===== src/rtl/i2c_target_responder_if.sv =====
// I2C pin bundle between a controller and the target responder.
// The controller drives the open-drain enables; the target returns the
// resolved wired-AND line levels.
interface i2c_target_responder_if;
    logic SCL_drive;
    logic SDA_drive;
    logic SCL_result;
    logic SDA_result;

    modport master (
        output SCL_drive,
        output SDA_drive,
        input  SCL_result,
        input  SDA_result
    );

    modport slave (
        input  SCL_drive,
        input  SDA_drive,
        output SCL_result,
        output SDA_result
    );
endinterface


===== src/rtl/i2c_target_responder.sv =====
// I2C target responder: resolves the wired-AND bus, decodes START/STOP,
// matches a 7-bit address, and serves writes/reads against a small
// register file with an auto-incrementing pointer.
// Optional feature: define I2C_TGT_STRETCH_EN to hold SCL low for
// STRETCH_CYCLES PCLK at each ACK phase.
module i2c_target_responder #(
    parameter logic [6:0] TARGET_ADDR    = 7'h50,
    parameter int         DEPTH          = 16,
    parameter int         STRETCH_CYCLES = 8
) (
    input  logic                    PCLK,
    input  logic                    PRESET,
    i2c_target_responder_if.slave   bus,
    output logic                    bus_busy,
    output logic                    addr_match,
    output logic                    rx_valid,
    output logic [7:0]              rx_data,
    output logic                    stop_det
);

    localparam int AW = (DEPTH > 1) ? $clog2(DEPTH) : 1;

    localparam logic [2:0] ST_IDLE     = 3'd0;
    localparam logic [2:0] ST_ADDR     = 3'd1;
    localparam logic [2:0] ST_ADDR_ACK = 3'd2;
    localparam logic [2:0] ST_WR_BYTE  = 3'd3;
    localparam logic [2:0] ST_WR_ACK   = 3'd4;
    localparam logic [2:0] ST_RD_BYTE  = 3'd5;
    localparam logic [2:0] ST_RD_ACK   = 3'd6;
    localparam logic [2:0] ST_IGNORE   = 3'd7;

    logic [2:0]    state;
    logic          tgt_scl_low;
    logic          tgt_sda_low;
    logic          s_scl, s_sda, p_scl, p_sda;
    logic [3:0]    bit_cnt;
    logic [7:0]    shift_reg;
    logic [7:0]    tx_reg;
    logic          rw_bit;
    logic          first_byte;
    logic [AW-1:0] ptr;
    logic [7:0]    mem [DEPTH];

    logic scl_rise, scl_fall, start_cond, stop_cond, byte_done, addr_hit;

    assign bus.SCL_result = bus.SCL_drive & ~tgt_scl_low;
    assign bus.SDA_result = bus.SDA_drive & ~tgt_sda_low;

    // Bit sampling is suppressed while the target itself holds SCL low.
    assign scl_rise   = ~p_scl & s_scl & ~tgt_scl_low;
    assign scl_fall   = p_scl & ~s_scl;
    assign start_cond = p_scl & s_scl & p_sda & ~s_sda;
    assign stop_cond  = p_scl & s_scl & ~p_sda & s_sda;
    assign byte_done  = (bit_cnt == 4'd8);
    assign addr_hit   = (shift_reg[7:1] == TARGET_ADDR);

    // Two-stage sampling of the resolved lines; idle bus level is high.
    always_ff @(posedge PCLK) begin
        if (!PRESET) begin
            s_scl <= 1'b1;
            s_sda <= 1'b1;
            p_scl <= 1'b1;
            p_sda <= 1'b1;
        end else begin
            s_scl <= bus.SCL_result;
            s_sda <= bus.SDA_result;
            p_scl <= s_scl;
            p_sda <= s_sda;
        end
    end

    // Protocol FSM, register file and status pulses.
    always_ff @(posedge PCLK) begin
        if (!PRESET) begin
            state       <= ST_IDLE;
            tgt_sda_low <= 1'b0;
            bit_cnt     <= '0;
            shift_reg   <= '0;
            tx_reg      <= '0;
            rw_bit      <= 1'b0;
            first_byte  <= 1'b0;
            ptr         <= '0;
            bus_busy    <= 1'b0;
            addr_match  <= 1'b0;
            rx_valid    <= 1'b0;
            rx_data     <= '0;
            stop_det    <= 1'b0;
            for (int unsigned i = 0; i < DEPTH; i++) begin
                mem[i] <= '0;
            end
        end else begin
            addr_match <= 1'b0;
            rx_valid   <= 1'b0;
            stop_det   <= 1'b0;
            if (start_cond) begin
                state       <= ST_ADDR;
                bit_cnt     <= '0;
                bus_busy    <= 1'b1;
                tgt_sda_low <= 1'b0;
            end else if (stop_cond) begin
                state       <= ST_IDLE;
                bus_busy    <= 1'b0;
                stop_det    <= 1'b1;
                tgt_sda_low <= 1'b0;
            end else begin
                case (state)
                    ST_ADDR: begin
                        if (scl_rise) begin
                            shift_reg <= {shift_reg[6:0], s_sda};
                            bit_cnt   <= bit_cnt + 4'd1;
                        end else if (scl_fall && byte_done) begin
                            if (addr_hit) begin
                                addr_match  <= 1'b1;
                                tgt_sda_low <= 1'b1;
                                rw_bit      <= shift_reg[0];
                                state       <= ST_ADDR_ACK;
                            end else begin
                                state <= ST_IGNORE;
                            end
                        end
                    end
                    ST_ADDR_ACK: begin
                        if (scl_fall) begin
                            if (rw_bit) begin
                                // First read bit goes out on the same fall that ends the ACK.
                                tgt_sda_low <= ~mem[ptr][7];
                                tx_reg      <= {mem[ptr][6:0], 1'b0};
                                bit_cnt     <= 4'd1;
                                state       <= ST_RD_BYTE;
                            end else begin
                                tgt_sda_low <= 1'b0;
                                bit_cnt     <= '0;
                                first_byte  <= 1'b1;
                                state       <= ST_WR_BYTE;
                            end
                        end
                    end
                    ST_WR_BYTE: begin
                        if (scl_rise) begin
                            shift_reg <= {shift_reg[6:0], s_sda};
                            bit_cnt   <= bit_cnt + 4'd1;
                        end else if (scl_fall && byte_done) begin
                            tgt_sda_low <= 1'b1;
                            state       <= ST_WR_ACK;
                            if (first_byte) begin
                                ptr        <= shift_reg[AW-1:0];
                                first_byte <= 1'b0;
                            end else begin
                                mem[ptr] <= shift_reg;
                                rx_data  <= shift_reg;
                                rx_valid <= 1'b1;
                                ptr      <= ptr + 1'b1;
                            end
                        end
                    end
                    ST_WR_ACK: begin
                        if (scl_fall) begin
                            tgt_sda_low <= 1'b0;
                            bit_cnt     <= '0;
                            state       <= ST_WR_BYTE;
                        end
                    end
                    ST_RD_BYTE: begin
                        if (scl_fall) begin
                            if (bit_cnt == 4'd0) begin
                                // Byte after a controller ACK: load from the advanced pointer.
                                tgt_sda_low <= ~mem[ptr][7];
                                tx_reg      <= {mem[ptr][6:0], 1'b0};
                                bit_cnt     <= 4'd1;
                            end else if (byte_done) begin
                                tgt_sda_low <= 1'b0;
                                ptr         <= ptr + 1'b1;
                                state       <= ST_RD_ACK;
                            end else begin
                                tgt_sda_low <= ~tx_reg[7];
                                tx_reg      <= {tx_reg[6:0], 1'b0};
                                bit_cnt     <= bit_cnt + 4'd1;
                            end
                        end
                    end
                    ST_RD_ACK: begin
                        if (scl_rise) begin
                            if (!s_sda) begin
                                bit_cnt <= '0;
                                state   <= ST_RD_BYTE;
                            end else begin
                                state <= ST_IGNORE;
                            end
                        end
                    end
                    ST_IDLE, ST_IGNORE: begin
                        tgt_sda_low <= 1'b0;
                    end
                    default: begin
                        state       <= ST_IDLE;
                        tgt_sda_low <= 1'b0;
                    end
                endcase
            end
        end
    end

`ifdef I2C_TGT_STRETCH_EN
    logic        ack_enter;
    logic [15:0] stretch_cnt;

    assign ack_enter = scl_fall & byte_done & ~start_cond & ~stop_cond &
                       (((state == ST_ADDR) & addr_hit) | (state == ST_WR_BYTE));

    // Hold SCL low at each ACK phase; the count runs only once the
    // controller has released SCL, so the extension is exact.
    always_ff @(posedge PCLK) begin
        if (!PRESET) begin
            tgt_scl_low <= 1'b0;
            stretch_cnt <= '0;
        end else if (ack_enter) begin
            tgt_scl_low <= 1'b1;
            stretch_cnt <= 16'(STRETCH_CYCLES - 1);
        end else if (tgt_scl_low && bus.SCL_drive) begin
            if (stretch_cnt == '0) begin
                tgt_scl_low <= 1'b0;
            end else begin
                stretch_cnt <= stretch_cnt - 16'd1;
            end
        end
    end
`else
    assign tgt_scl_low = 1'b0;
`endif

endmodule


===== src/flat_wrapper.sv =====
// flat-port wrapper written by rule: the top's interface ports become plain ports
module i2c_target_responder_flat 
#(
    parameter logic [6:0] TARGET_ADDR    = 7'h50,
    parameter int         DEPTH          = 16,
    parameter int         STRETCH_CYCLES = 8
)
  (PCLK, PRESET, bus_busy, addr_match, rx_valid, rx_data, stop_det, bus_SCL_drive, bus_SDA_drive, bus_SCL_result, bus_SDA_result);
  i2c_target_responder_if bus_i ();
  input  logic PCLK;
  input  logic PRESET;
  output logic bus_busy;
  output logic addr_match;
  output logic rx_valid;
  output logic [7:0] rx_data;
  output logic stop_det;
  input wire logic [$bits(bus_i.SCL_drive)-1:0] bus_SCL_drive;
  input wire logic [$bits(bus_i.SDA_drive)-1:0] bus_SDA_drive;
  output wire logic [$bits(bus_i.SCL_result)-1:0] bus_SCL_result;
  output wire logic [$bits(bus_i.SDA_result)-1:0] bus_SDA_result;
  assign bus_i.SCL_drive = bus_SCL_drive;
  assign bus_i.SDA_drive = bus_SDA_drive;
  assign bus_SCL_result = bus_i.SCL_result;
  assign bus_SDA_result = bus_i.SDA_result;
  i2c_target_responder #(.TARGET_ADDR(TARGET_ADDR), .DEPTH(DEPTH), .STRETCH_CYCLES(STRETCH_CYCLES)) u_core (.PCLK(PCLK), .PRESET(PRESET), .bus(bus_i), .bus_busy(bus_busy), .addr_match(addr_match), .rx_valid(rx_valid), .rx_data(rx_data), .stop_det(stop_det));
endmodule

===== config.mk =====
export PLATFORM = asap7
export DESIGN_NAME = i2c_target_responder_flat
export DESIGN_NICKNAME = d
export VERILOG_FILES = /design/src/rtl/i2c_target_responder_if.sv /design/src/rtl/i2c_target_responder.sv /design/src/flat_wrapper.sv
export SDC_FILE = /design/constraint.sdc
export NUM_CORES = 1
export LEC_CHECK = 0
export CAP_MARGIN = 25
export CORE_MARGIN = 1.5
export CORE_UTILIZATION = 46
export CORNER = TC
export CTS_CLUSTER_SIZE = 25
export DETAILED_ROUTE_END_ITERATION = 10
export DONT_BUFFER_PORTS = 1
export PLACE_DENSITY = 0.67
export SLEW_MARGIN = 20
export SYNTH_ARGS = -nofsm -noshare
export SYNTH_HDL_FRONTEND = slang
export SYNTH_SLANG_ARGS = --single-unit

===== constraint.sdc =====
# times in ps, capacitances in fF
create_clock -name PCLK -period 370 [get_ports PCLK]
set_input_delay 18.5 -clock PCLK [delete_from_list [all_inputs] [get_ports PCLK]]
set_output_delay 18.5 -clock PCLK [all_outputs]
set_load 1 [all_outputs]

==> After elaboration in Yosys (flattened, before gate mapping) <==
Memory sizes are Yosys's and may differ from the RTL's. A register that Yosys moved wholly into a read port is not among the register bits.
Cells that the tools add are included.
{ "word_totals": {"memories": 1, "inputBits": 4, "regBits": 46, "elab_cells": 179, "ramBits": 128, "out_inout_bits": 14} }
{ "memory_table": {"columns": ["memory", "words", "width", "rd", "rd_ports_with_merged_regs", "write_ports", "line_no", "text"], "rows": [
  ["u_core.mem", 16, 8, 1, 1, 16, "i2c_target_responder.sv:42", "logic [7:0] mem [DEPTH];"]
]} }
{ "op_classes": {"n_mux": 74, "addsub": 2, "eq_ne": 35, "bitwise_logic": 22, "reduce_logical": 27} }
{ "ops": {"columns": ["cell", "count"], "rows": [
  ["$mux 4", 17],
  ["$mux 8", 6],
  ["$mux 3", 12],
  ["$mux 1", 32],
  ["$ne 4x1->1 const B", 7],
  ["$reduce_and 11->1", 2],
  ["$ne 2x1->1 const B", 10],
  ["$pmux 4 s5", 1],
  ["$pmux 3 s6", 1],
  ["$reduce_and 9->1", 2],
  ["$pmux 8 s2", 1],
  ["$not 1->1", 14],
  ["$reduce_and 7->1", 2],
  ["$eq 3x3->1 const B", 4],
  ["$ne 4x2->1 const B", 3],
  ["$reduce_and 6->1", 2],
  ["$reduce_bool 6->1", 2],
  ["$ne 2x2->1 const B", 5],
  ["$add 4x1->4 const B", 2],
  ["$and 1x1->1", 8],
  ["$pmux 4 s2", 1],
  ["$reduce_and 8->1", 1],
  ["$reduce_bool 2->1", 4],
  ["$reduce_bool 8->1", 1],
  ["other kinds (17)", 20]
]} }

==> Logic depth before layout (Yosys ltp) <==
Gate-level depths: netlist (run 1).
{ "depth": {"word_depth": 12, "depth_mapped": 10, "mapped_depth_nobuf": 6} }

==> Worst setup path before layout (run 1) <==
OpenSTA, ideal clock, no wires.
{ "synth_timing": {"path_kind": "flip-flop to flip-flop", "startpoint": "register u_core.bit_cnt[1]", "endpoint": "memory u_core.mem[1][2]", "path_stages_with_launch": 10, "t_arrival_ps": 319.2, "synth_period_minus_slack_ps": 340.8, "slack_ps": 29.2, "setup_ps": 21.6, "n_path_buf": 3, "required_time_ps": 348.4, "path_cell_list": "DFFHQNx1 NAND3x2 OR4x2 OR3x1 BUFx6f OR2x6 BUFx12f OR4x1 BUFx6f OAI21x1"} }
{ "synth_lines": {"columns": ["item", "line_no", "text"], "rows": [
  ["start, declared", "i2c_target_responder.sv:36", "logic [3:0] bit_cnt;"],
  ["start signal, assigned", "i2c_target_responder.sv:110", "bit_cnt <= bit_cnt + 4'd1;"],
  ["start signal, assigned", "i2c_target_responder.sv:141", "bit_cnt <= bit_cnt + 4'd1;"],
  ["start signal, assigned", "i2c_target_responder.sv:177", "bit_cnt <= bit_cnt + 4'd1;"],
  ["end, declared", "i2c_target_responder.sv:42", null]
]} }

==> key figures, run 1 <==
Status
  • Status: completed

Power
  • Leakage Power: 136.8 nW
  • Pwr per Cell Area: 7924 mW/mm2
  • Worst vdd ir: approximately 0.0046 V

Route
  • DRC viols: 0
  • Detailed Route WL: about 2900 um
  • DR vias: roughly 9400
  • 1st-pass router iterations: 4
  • Vias per std cell: slightly above 8
  • Antenna-violating nets left: 0
  • Mean routed wirelength per cell: roughly 2.5 um
  • DR iter-0 viols: between 300 and 400

Die
  • Core Region: 283.8 um2
  • Chip height: between 15 and 20 um
  • Initial Util: 0.4668
  • DIE AREA: between 300 and 400 um2
  • Die Width: around 20 um
  • Std-Cell Rows: 62
  • Number of top-level pins: 18

Yosys
  • Synth Register Bits: between 150 and 200
  • Seq/Total Area, Yosys: 0.3895
  • Yosys top cell area share: 0.3895
  • Syn. warnings: 1
  • Cell taking the most area after synthesis: DFFHQNx1
  • Main synth FF type: DFFHQNx1
  • Mapped Cells: between 1000 and 1500
  • Count leader, synth: DFFHQNx1
  • Async set-or-reset flop fraction in the synthesized netlist: 0
  • Synth Area per Inst: 0.1267 um2
  • Library cells used by synthesis: 36
  • Syn nets: 1050
  • Top post-synthesis cells by count: 177 x DFFHQNx1, 169 x OR3x1, 133 x OAI21x1, 116 x NAND2x1, 102 x INVx1
  • Ranking of synthesized cells by area: DFFHQNx1 39%, OAI21x1 12%, OR3x1 11%, NAND2x1 7.7%, OA211x2 7.2%
  • Synthesized area: 132.5 um2

Clock tree
  • CTS Sinks: roughly 180
  • CTS root buf: BUFx4
  • CTS buffer count: 17
  • Clk buf depth: 2
  • Clock slew at reported path FFs: between 15 and 20 ps
  • Htree depth: 4
  • Postcts setup bufs: 0
  • Clock Latency Late Sink: ~90 ps
  • Post-cts resize count: 0
  • CTS tree: done

Global routing
  • Largest net degree at the start of global routing: 57
  • GRT Util Overall: 0.08588
  • First-pass GRT wire length: around 4400 um
  • Vias in the first global route: a little over 8000
  • Gr ovfl total: 0

Worst setup path
  • Worst-path fanout max: 12
  • Worst EP arrival: around 430 ps
  • CP peak stage delay: ~74 ps
  • Crit path kind: flop to flop
  • Crit end category: flop
  • CP cell instances: AND3x1, AND4x2, AND5x1, BUFx3, AND5x1, OR3x1, OAI21x1
  • Startpoint types: flop
  • Worst path most repeated cell: AND5x1
  • Slowest cell on the critical path: DFFHQNx1
  • Req. time, crit path: between 400 and 500 ps

Placement
  • Detailed Place HPWL: 1894 um
  • Setup WS pre-CTS: 31.28 ps
  • Port bufs: 0
  • GPL Wtd Cong: between 0.5 and 0.6
  • Placed inst area: between 100 and 150 um2

Final layout
  • FF/Latch Area: between 50 and 60 um2
  • Nets@finish: slightly above 1000
  • Area Overhead vs Synth: 5.216%
  • Max reg flops: ~130
  • Share of cells above drive strength 1: 0.2120
  • Fin util: 0.4912
  • # diodes: 0
  • Fillers: approximately 1400
  • Final Instance Area: approximately 140 um2
  • Area of the multi-input gates: 68.63 um2

STA
  • Max Transition Viols Final: 0
  • Final min period: 349.4 ps
  • Worst slew margin: 0.4598
  • Period utilisation layout: 0.9444
  • Final Setup Violations: 0
  • Fin. Hold Viols: 0
  • Fmax: roughly 2900 MHz
  • RSZ-0062 raised after global routing: no
  • Clock skew: 7.522 ps
  • Post-Route Setup TNS: 0 ps
  • Setup WS post-layout: about 20 ps
  • Worst-margin pin slew: ~170 ps

Job
  • Max-cap violation count: 0

Worst hold path
  • Hold Path Class: input pin to flop
-- final timing paths --
check / from / end / slack [ps] / cells after the start
min reg2reg: u_core.mem[3][4] / u_core.mem[3][4] / 62 / 2
min: bus_SCL_drive / u_core.s_scl / 5 / 5
max reg2reg: u_core.bit_cnt[1] / u_core.mem[2][7] / 21 / 7
max: u_core.bit_cnt[1] / u_core.mem[2][7] / 21 / 7
-- layout by cell type, fill, tap and decap left out, types with 3 or more instances in the layout --
cell          Yosys  layout
INVx6             0       3
AND4x1           24      24
OR3x1           169     169
AO221x1           5       5
BUFx3             8      33
NOR2x1            7       7
AO21x1           21      21
AOI21x1           8       8
DFFHQNx1        177     175
OA21x2           16      16
INVx1           102     101
NAND2x1         116     116
AOI211x1          3       3
BUFx2            73      10
OAI22x1           4       4
OR5x1            11      11
CKINVDCx5p33      0       3
OAI21x1         133     133
OA211x2          82      82
AND5x1            4       4
BUFx6f           10       3
OR4x1            12      12
AND2x2           25      25
OR2x2             5       5
BUFx10            0      17
AND3x1           16      16
-- cell families after synthesis --
| group | share of synthesized area |
|---|---|
| simple gates | 0.2752 |
| compound gates | 0.2405 |
| buf+inv | 0.09254 |
| flops | 0.3895 |
| xor+xnor | 0.001210 |
| fa+ha+maj | 0.0009903 |
-- power breakdown --
part | total, mW | internal [mW] | leakage (nW) | switching [mW]
logic | 0.0370 | 0.0119 | 90.0 | 0.0251
registers | 0.569 | 0.567 | 38.8 | 0.00181
clock network | 0.498 | 0.247 | 7.95 | 0.251
-- metal layers --
| metal | routed length (um) | vias up | part of all wire | global-route usage |
|---|---|---|---|---|
| M3 | 1374 | 512 | 0.48 | 0.1667 |
| M7 | 0 | - | 0 | 0 |
| M4 | 255 | 31 | 0.089 | 0.01880 |
| M1 | - | 3596 | - | - |
| M6 | 0 | 0 | 0 | 0 |
| M2 | 1199 | 5250 | 0.42 | 0.2187 |
| M5 | 26 | 0 | 0.0091 | 0.01276 |
-- critical path, delay by kind of cell (launching register included) --
| kind | cells | cell delay (ps) |
|---|---|---|
| flops | 1 | 74 |
| compound gates | 1 | 11 |
| simple gates | 5 | 220 |
| buf+inv | 1 | 30 |
-- area by class of cell --
type | count | share of cell area
Multi-Input combinational cell | 674 | 0.4923
Sequential cell | 177 | 0.3704
Inverter | 103 | 0.03263
Timing Repair Buffer | 47 | 0.03054
Clock buffer | 19 | 0.02813
Tap cell | 124 | 0.02594
Clock inverter | 13 | 0.02008
-- metrics by stage --
| step | power, mW | instances | hold slack [ps] |
|---|---|---|---|
| global placement | 0.6242 | 1115 | 18.24 |
| finish | 1.105 | 1157 | 5.342 |
| detailed placement | 0.6242 | 1115 | 17.19 |
| CTS | 1.111 | 1157 | 1.996 |
| floorplan | 0.6229 | 1046 | 28.62 |
| global route | 1.128 | 1157 | 0.3557 |
-- what timing repair did --
| item | 4_1_cts | 5_1_grt |
|---|---|---|
| setup endpoints to repair | 0 | 0 |
| hold buffers | 10 | 0 |
| endpoints found under the hold margin | 50 | 0 |
(Power assumes the default switching activity.)
==> inputs of run 2 (changes only) <==
CORE_UTILIZATION = 55   (was 46)
PLACE_DENSITY = 0.73   (was 0.67)
SLEW_MARGIN = 0   (was 20)
==> key figures, run 2 (synthesized netlist as in run 1, its figures left out) <==
Power
  • Pwr per Cell Area: 7868 mW/mm2
  • Switching Share: 0.2668
  • Worst vdd ir: approximately 0.0034 V
  • Gate power share: 0.033
  • Switch Pwr: 0.2914 mW
  • Pint: between 0.8 and 0.9 mW
  • Reg power frac: 0.521
  • Leakage Power: about 140 nW
  • Clock network fraction of total power: 0.445

STA
  • Fmax: 2753 MHz
  • Fin. Hold Viols: 0
  • Worst slew margin: 0.4416
  • Final Setup Violations: 0
  • Post-Route Setup TNS: 0 ps
  • Max Transition Viols Final: 0
  • Period utilisation layout: 0.9819
  • Worst-margin pin slew: around 180 ps
  • Final min period: around 360 ps
  • Worst hold margin: roughly 3.8 ps
  • Clock skew: around 8.5 ps
  • RSZ-0062 raised after global routing: no

Worst setup path
  • Reg2Reg Launch Point: u_core.bit_cnt[1]
  • Reg2reg end: u_core.mem[2][7]
  • R2r setup slk: around 6.7 ps
  • Crit path kind: flop to flop
  • Worst EP arrival: between 400 and 500 ps
  • CP endpoint: u_core.mem[2][7]
  • Startpoint types: flop
  • Req. time, crit path: 450 ps
  • Worst reg2reg path depth: 6
  • Crit end category: flop
  • Worst-path fanout max: 12
  • Crit path launch: u_core.bit_cnt[1]

Clock tree
  • CTS Hold Bufs: 10
  • Post-cts resize count: 0
  • Clock Latency Late Sink: roughly 90 ps
  • Htree depth: 4
  • Clk buf depth: 2
  • CTS buffer count: 17
  • CTS Sinks: around 180
  • Postcts setup bufs: 0
  • CTS root buf: BUFx4
  • CTS tree: done
  • Clock slew at reported path FFs: approximately 20 ps

Route
  • Vias per std cell: slightly above 8
  • 1st-pass router iterations: 4
  • Antenna-violating nets left: 0
  • DR vias: about 9500
  • M2 wire length: 1126 um
  • DRC viols: 0
  • Detailed Route WL: 2875 um
  • DR iter-0 viols: 310
  • WL M4: between 300 and 400 um
  • Mean routed wirelength per cell: about 2.5 um
  • Detail Route M3 WL: roughly 1400 um

Die
  • Die Width: about 19 um
  • Core Region: 238.5 um2
  • Initial Util: 0.5555
  • Std-Cell Rows: 57
  • DIE AREA: 343.0 um2
  • Chip height: ~19 um
  • Number of top-level pins: 18

Placement
  • Cell total after placement: ~1100
  • Port bufs: 0
  • Detailed Place HPWL: ~1900 um
  • GPL Wtd Cong: approximately 0.57
  • Placed inst area: between 100 and 150 um2

Job
  • Max-cap violation count: 0

Final layout
  • Non-Filler Instances: ~1100
  • # diodes: 0
  • Commonest non-fill, non-tap cell in the layout: DFFHQNx1
  • Max reg flops: around 130
  • Share of cells above drive strength 1: 0.2105
  • Commonest cells after routing, fill and taps aside: 175 x DFFHQNx1, 169 x OR3x1, 133 x OAI21x1
  • Fin util: 0.5819
  • Nets@finish: between 1000 and 1500
  • Area Overhead vs Synth: 4.743%
  • Final Instance Area: about 140 um2

Status
  • Status: completed

Global routing
  • Vias in the first global route: around 8000
  • First-pass GRT wire length: approximately 4400 um
  • Gr ovfl total: 0
  • GRT Util Overall: 0.09994
  • Largest net degree at the start of global routing: 55

Worst hold path
  • Hold Path Class: input pin to flop
[run 2: changes by cell type in the layout (fill, tap and decap cells not counted)]
| cell | change |
|---|---|
| BUFx4f | -1 |
| BUFx24 | -1 |
| INVx5 | +1 |
| CKINVDCx10 | +1 |
| BUFx6f | -1 |
| CKINVDCx6p67 | -1 |
| INVx6 | -1 |
| INVx8 | +1 |
| CKINVDCx8 | +1 |
| BUFx3 | -1 |
[run 2: worst min-delay path by stage]
| stage | from | end | slack (ps) | cells after the start |
|---|---|---|---|---|
| 6_report | PRESET | u_core.p_scl | 4 | 3 |
| 5_1_grt | bus_SCL_drive | u_core.s_scl | 0.08 | 5 |
| 2_1_floorplan | bus_SCL_drive | u_core.s_scl | 29 | 1 |
| 4_1_cts | bus_SCL_drive | u_core.s_scl | 4 | 5 |
| 3_3_place_gp | PRESET | u_core.p_scl | 17 | 1 |
| 3_5_place_dp | PRESET | u_core.p_scl | 17 | 1 |
[run 2: per-layer routing]
| layer | global-route usage | share of wire | vias up |
|---|---|---|---|
| M7 | 0 | 0 | - |
| M6 | 0 | 0 | 0 |
| M5 | 0.01599 | 0.017 | 0 |
| M4 | 0.02606 | 0.11 | 58 |
| M3 | 0.1964 | 0.48 | 583 |
| M2 | 0.2478 | 0.39 | 5279 |
| M1 | - | - | 3592 |
[run 2: through the flow]
| stage | power, mW | worst slack, ps |
|---|---|---|
| finish | 1.092 | 6.709 |
| global route | 1.112 | 1.583 |
| CTS | 1.094 | 13.58 |
| detailed placement | 0.6242 | 17.59 |
| global placement | 0.6242 | 19.37 |
| floorplan | 0.6229 | 29.21 |
[run 2: final cells by class]
cell class                      count  area (um2)
Multi-Input combinational cell    674       68.63
Timing Repair Buffer               45       4.024
Fill cell                        1217       99.73
Tap cell                          114       3.324
Clock buffer                       17       3.368
Inverter                          103       4.549
Clock inverter                     15       3.251
Sequential cell                   177       51.64
[run 2: power by group through the flow]
stage / clock network [mW] / registers [mW] / logic, mW
2_1_floorplan: 0 / 0.591 / 0.0322
3_3_place_gp: 0 / 0.592 / 0.0325
3_5_place_dp: 0 / 0.592 / 0.0325
4_1_cts: 0.487 / 0.570 / 0.0363
5_1_grt: 0.505 / 0.569 / 0.0381
6_report: 0.486 / 0.569 / 0.0365
[run 2: worst max-delay path, cell delays in order, from the launching register on]
cell and delay [ps]:
DFFHQNx1 75, AND3x1 42, AND4x2 40, AND5x1 76, AND5x1 74, OR3x1 31
OAI21x1 12
==> inputs of run 3 (changes only) <==
CORE_UTILIZATION = 50   (was 55)
PLACE_DENSITY = 0.68   (was 0.73)
==> key figures, run 3 (synthesized netlist as in run 1, its figures left out) <==
Status
  • Status: completed

Worst setup path
  • Startpoint types: flop
  • Worst-path fanout max: 12
  • Worst reg2reg path depth: 7
  • Crit path kind: flop to flop
  • Worst EP arrival: about 430 ps
  • Req. time, crit path: 448 ps
  • Crit end category: flop

Final layout
  • Fillers: around 1400
  • Fin util: 0.5382
  • Commonest non-fill, non-tap cell in the layout: DFFHQNx1
  • Nets@finish: about 1000
  • Non-Filler Instances: ~1100
  • # diodes: 0
  • FF/Latch Area: 51.66 um2
  • Commonest cells after routing, fill and taps aside: 174 x DFFHQNx1, 169 x OR3x1, 133 x OAI21x1
  • Share of cells above drive strength 1: 0.2114
  • Max reg flops: 128
  • Area of the multi-input gates: 68.63 um2
  • Area Overhead vs Synth: 5.172%
  • Final Instance Area: roughly 140 um2

Worst hold path
  • Hold Path Class: input pin to flop
  • Hold Path Depth: 5

Clock tree
  • CTS tree: done
  • Clock slew at reported path FFs: roughly 19 ps
  • Clock Latency Late Sink: between 80 and 90 ps
  • Htree depth: 4
  • CTS Sinks: 177
  • CTS buffer count: 17
  • Postcts setup bufs: 0
  • Clk buf depth: 2
  • CTS root buf: BUFx4

Route
  • Antenna-violating nets left: 0
  • M2 wire length: ~1200 um
  • WL M4: 268 um
  • DRC viols: 0
  • DR vias: 9499
  • Vias per std cell: a little over 8
  • DR iter-0 viols: 283
  • Detailed Route WL: 2960 um
  • Detail Route M3 WL: 1465 um
  • 1st-pass router iterations: 4
  • Mean routed wirelength per cell: 2.576 um

Die
  • Die Width: a little under 20 um
  • Number of top-level pins: 18
  • Std-Cell Rows: 59
  • Initial Util: 0.5117
  • Chip height: 19.28 um
  • DIE AREA: between 300 and 400 um2
  • Core Region: 258.9 um2

STA
  • Final min period: approximately 360 ps
  • Final Setup Violations: 0
  • Fin. Hold Viols: 0
  • Worst-margin pin slew: 187.7 ps
  • Worst hold margin: roughly 5.3 ps
  • Post-Route Setup TNS: 0 ps
  • Period utilisation layout: 0.9597
  • Max Transition Viols Final: 0
  • Clock skew: 7.603 ps
  • Setup WS post-layout: ~15 ps
  • Fmax: ~2800 MHz
  • RSZ-0062 raised after global routing: no
  • Worst slew margin: 0.4135

Power
  • Pwr per Cell Area: just over 8000 mW/mm2
  • Power, Total: between 1 and 1.5 mW
  • Leakage Power: around 140 nW
  • Worst vdd ir: 0.003806 V

Placement
  • Port bufs: 0
  • GPL Wtd Cong: between 0.5 and 0.6
  • Cell total after placement: ~1100
  • Detailed Place HPWL: 1891 um
  • Setup WS pre-CTS: about 16 ps
  • Placed inst area: ~130 um2

Global routing
  • Gr ovfl total: 0
  • GRT Util Overall: 0.09497
  • Largest net degree at the start of global routing: between 50 and 60
  • First-pass GRT wire length: about 4500 um
  • Vias in the first global route: between 8000 and 9000

Job
  • Max-cap violation count: 0
-- run 3: cell count changes in the layout (fill, tap and decap cells not counted), moves of 2 or more --
cell          previous run  this run
BUFx6f                   2         4
CKINVDCx6p67             1         3
CKINVDCx5p33             3         1
BUFx24                   0         2
-- run 3: worst max-delay path, stage by stage, from the launching register on --
cell and delay [ps]:
DFFHQNx1 75, INVx1 39, AND4x2 44, AND5x1 42
BUFx3 31, AND5x1 66, OR3x1 31, OAI21x1 12
-- run 3: final cells by class --
cell class | count | area share
inverters | 103 | 0.03264
multi-input cells | 674 | 0.4925
flip-flops and latches | 177 | 0.3707
clock buffers | 20 | 0.03128
repair buffers | 45 | 0.02888
clock inverters | 12 | 0.01936
well taps | 118 | 0.02469
-- run 3: path summary, 6_finish.rpt --
kind              slack [ps]         startpoint           endpoint
setup reg to reg          15       u_core.p_scl   u_core.mem[2][7]
hold / removal             5      bus_SCL_drive       u_core.s_scl
hold reg to reg           62  u_core.mem[14][2]  u_core.mem[14][2]
setup / recovery          15       u_core.p_scl   u_core.mem[2][7]
-- run 3: layer usage --
| layer | vias to the layer above | share of wire | track usage |
|---|---|---|---|
| M1 | 3592 | - | - |
| M2 | 5370 | 0.40 | 0.2385 |
| M3 | 500 | 0.49 | 0.1901 |
| M4 | 37 | 0.091 | 0.01738 |
| M5 | 0 | 0.012 | 0.01485 |
| M6 | 0 | 0 | 0 |
| M7 | - | 0 | 0 |
-- run 3: report_power, final --
group	internal, mW	total (mW)	switching [mW]
clock	0.274	0.530	0.256
combinational	0.0113	0.0356	0.0242
sequential	0.567	0.570	0.00263
total	0.852	1.13	0.283
-- run 3: timing repair --
item,CTS,global route
endpoints found under the setup margin,0,25
hold buffers,10,0
gates resized for setup,0,1
endpoints found under the hold margin,49,0
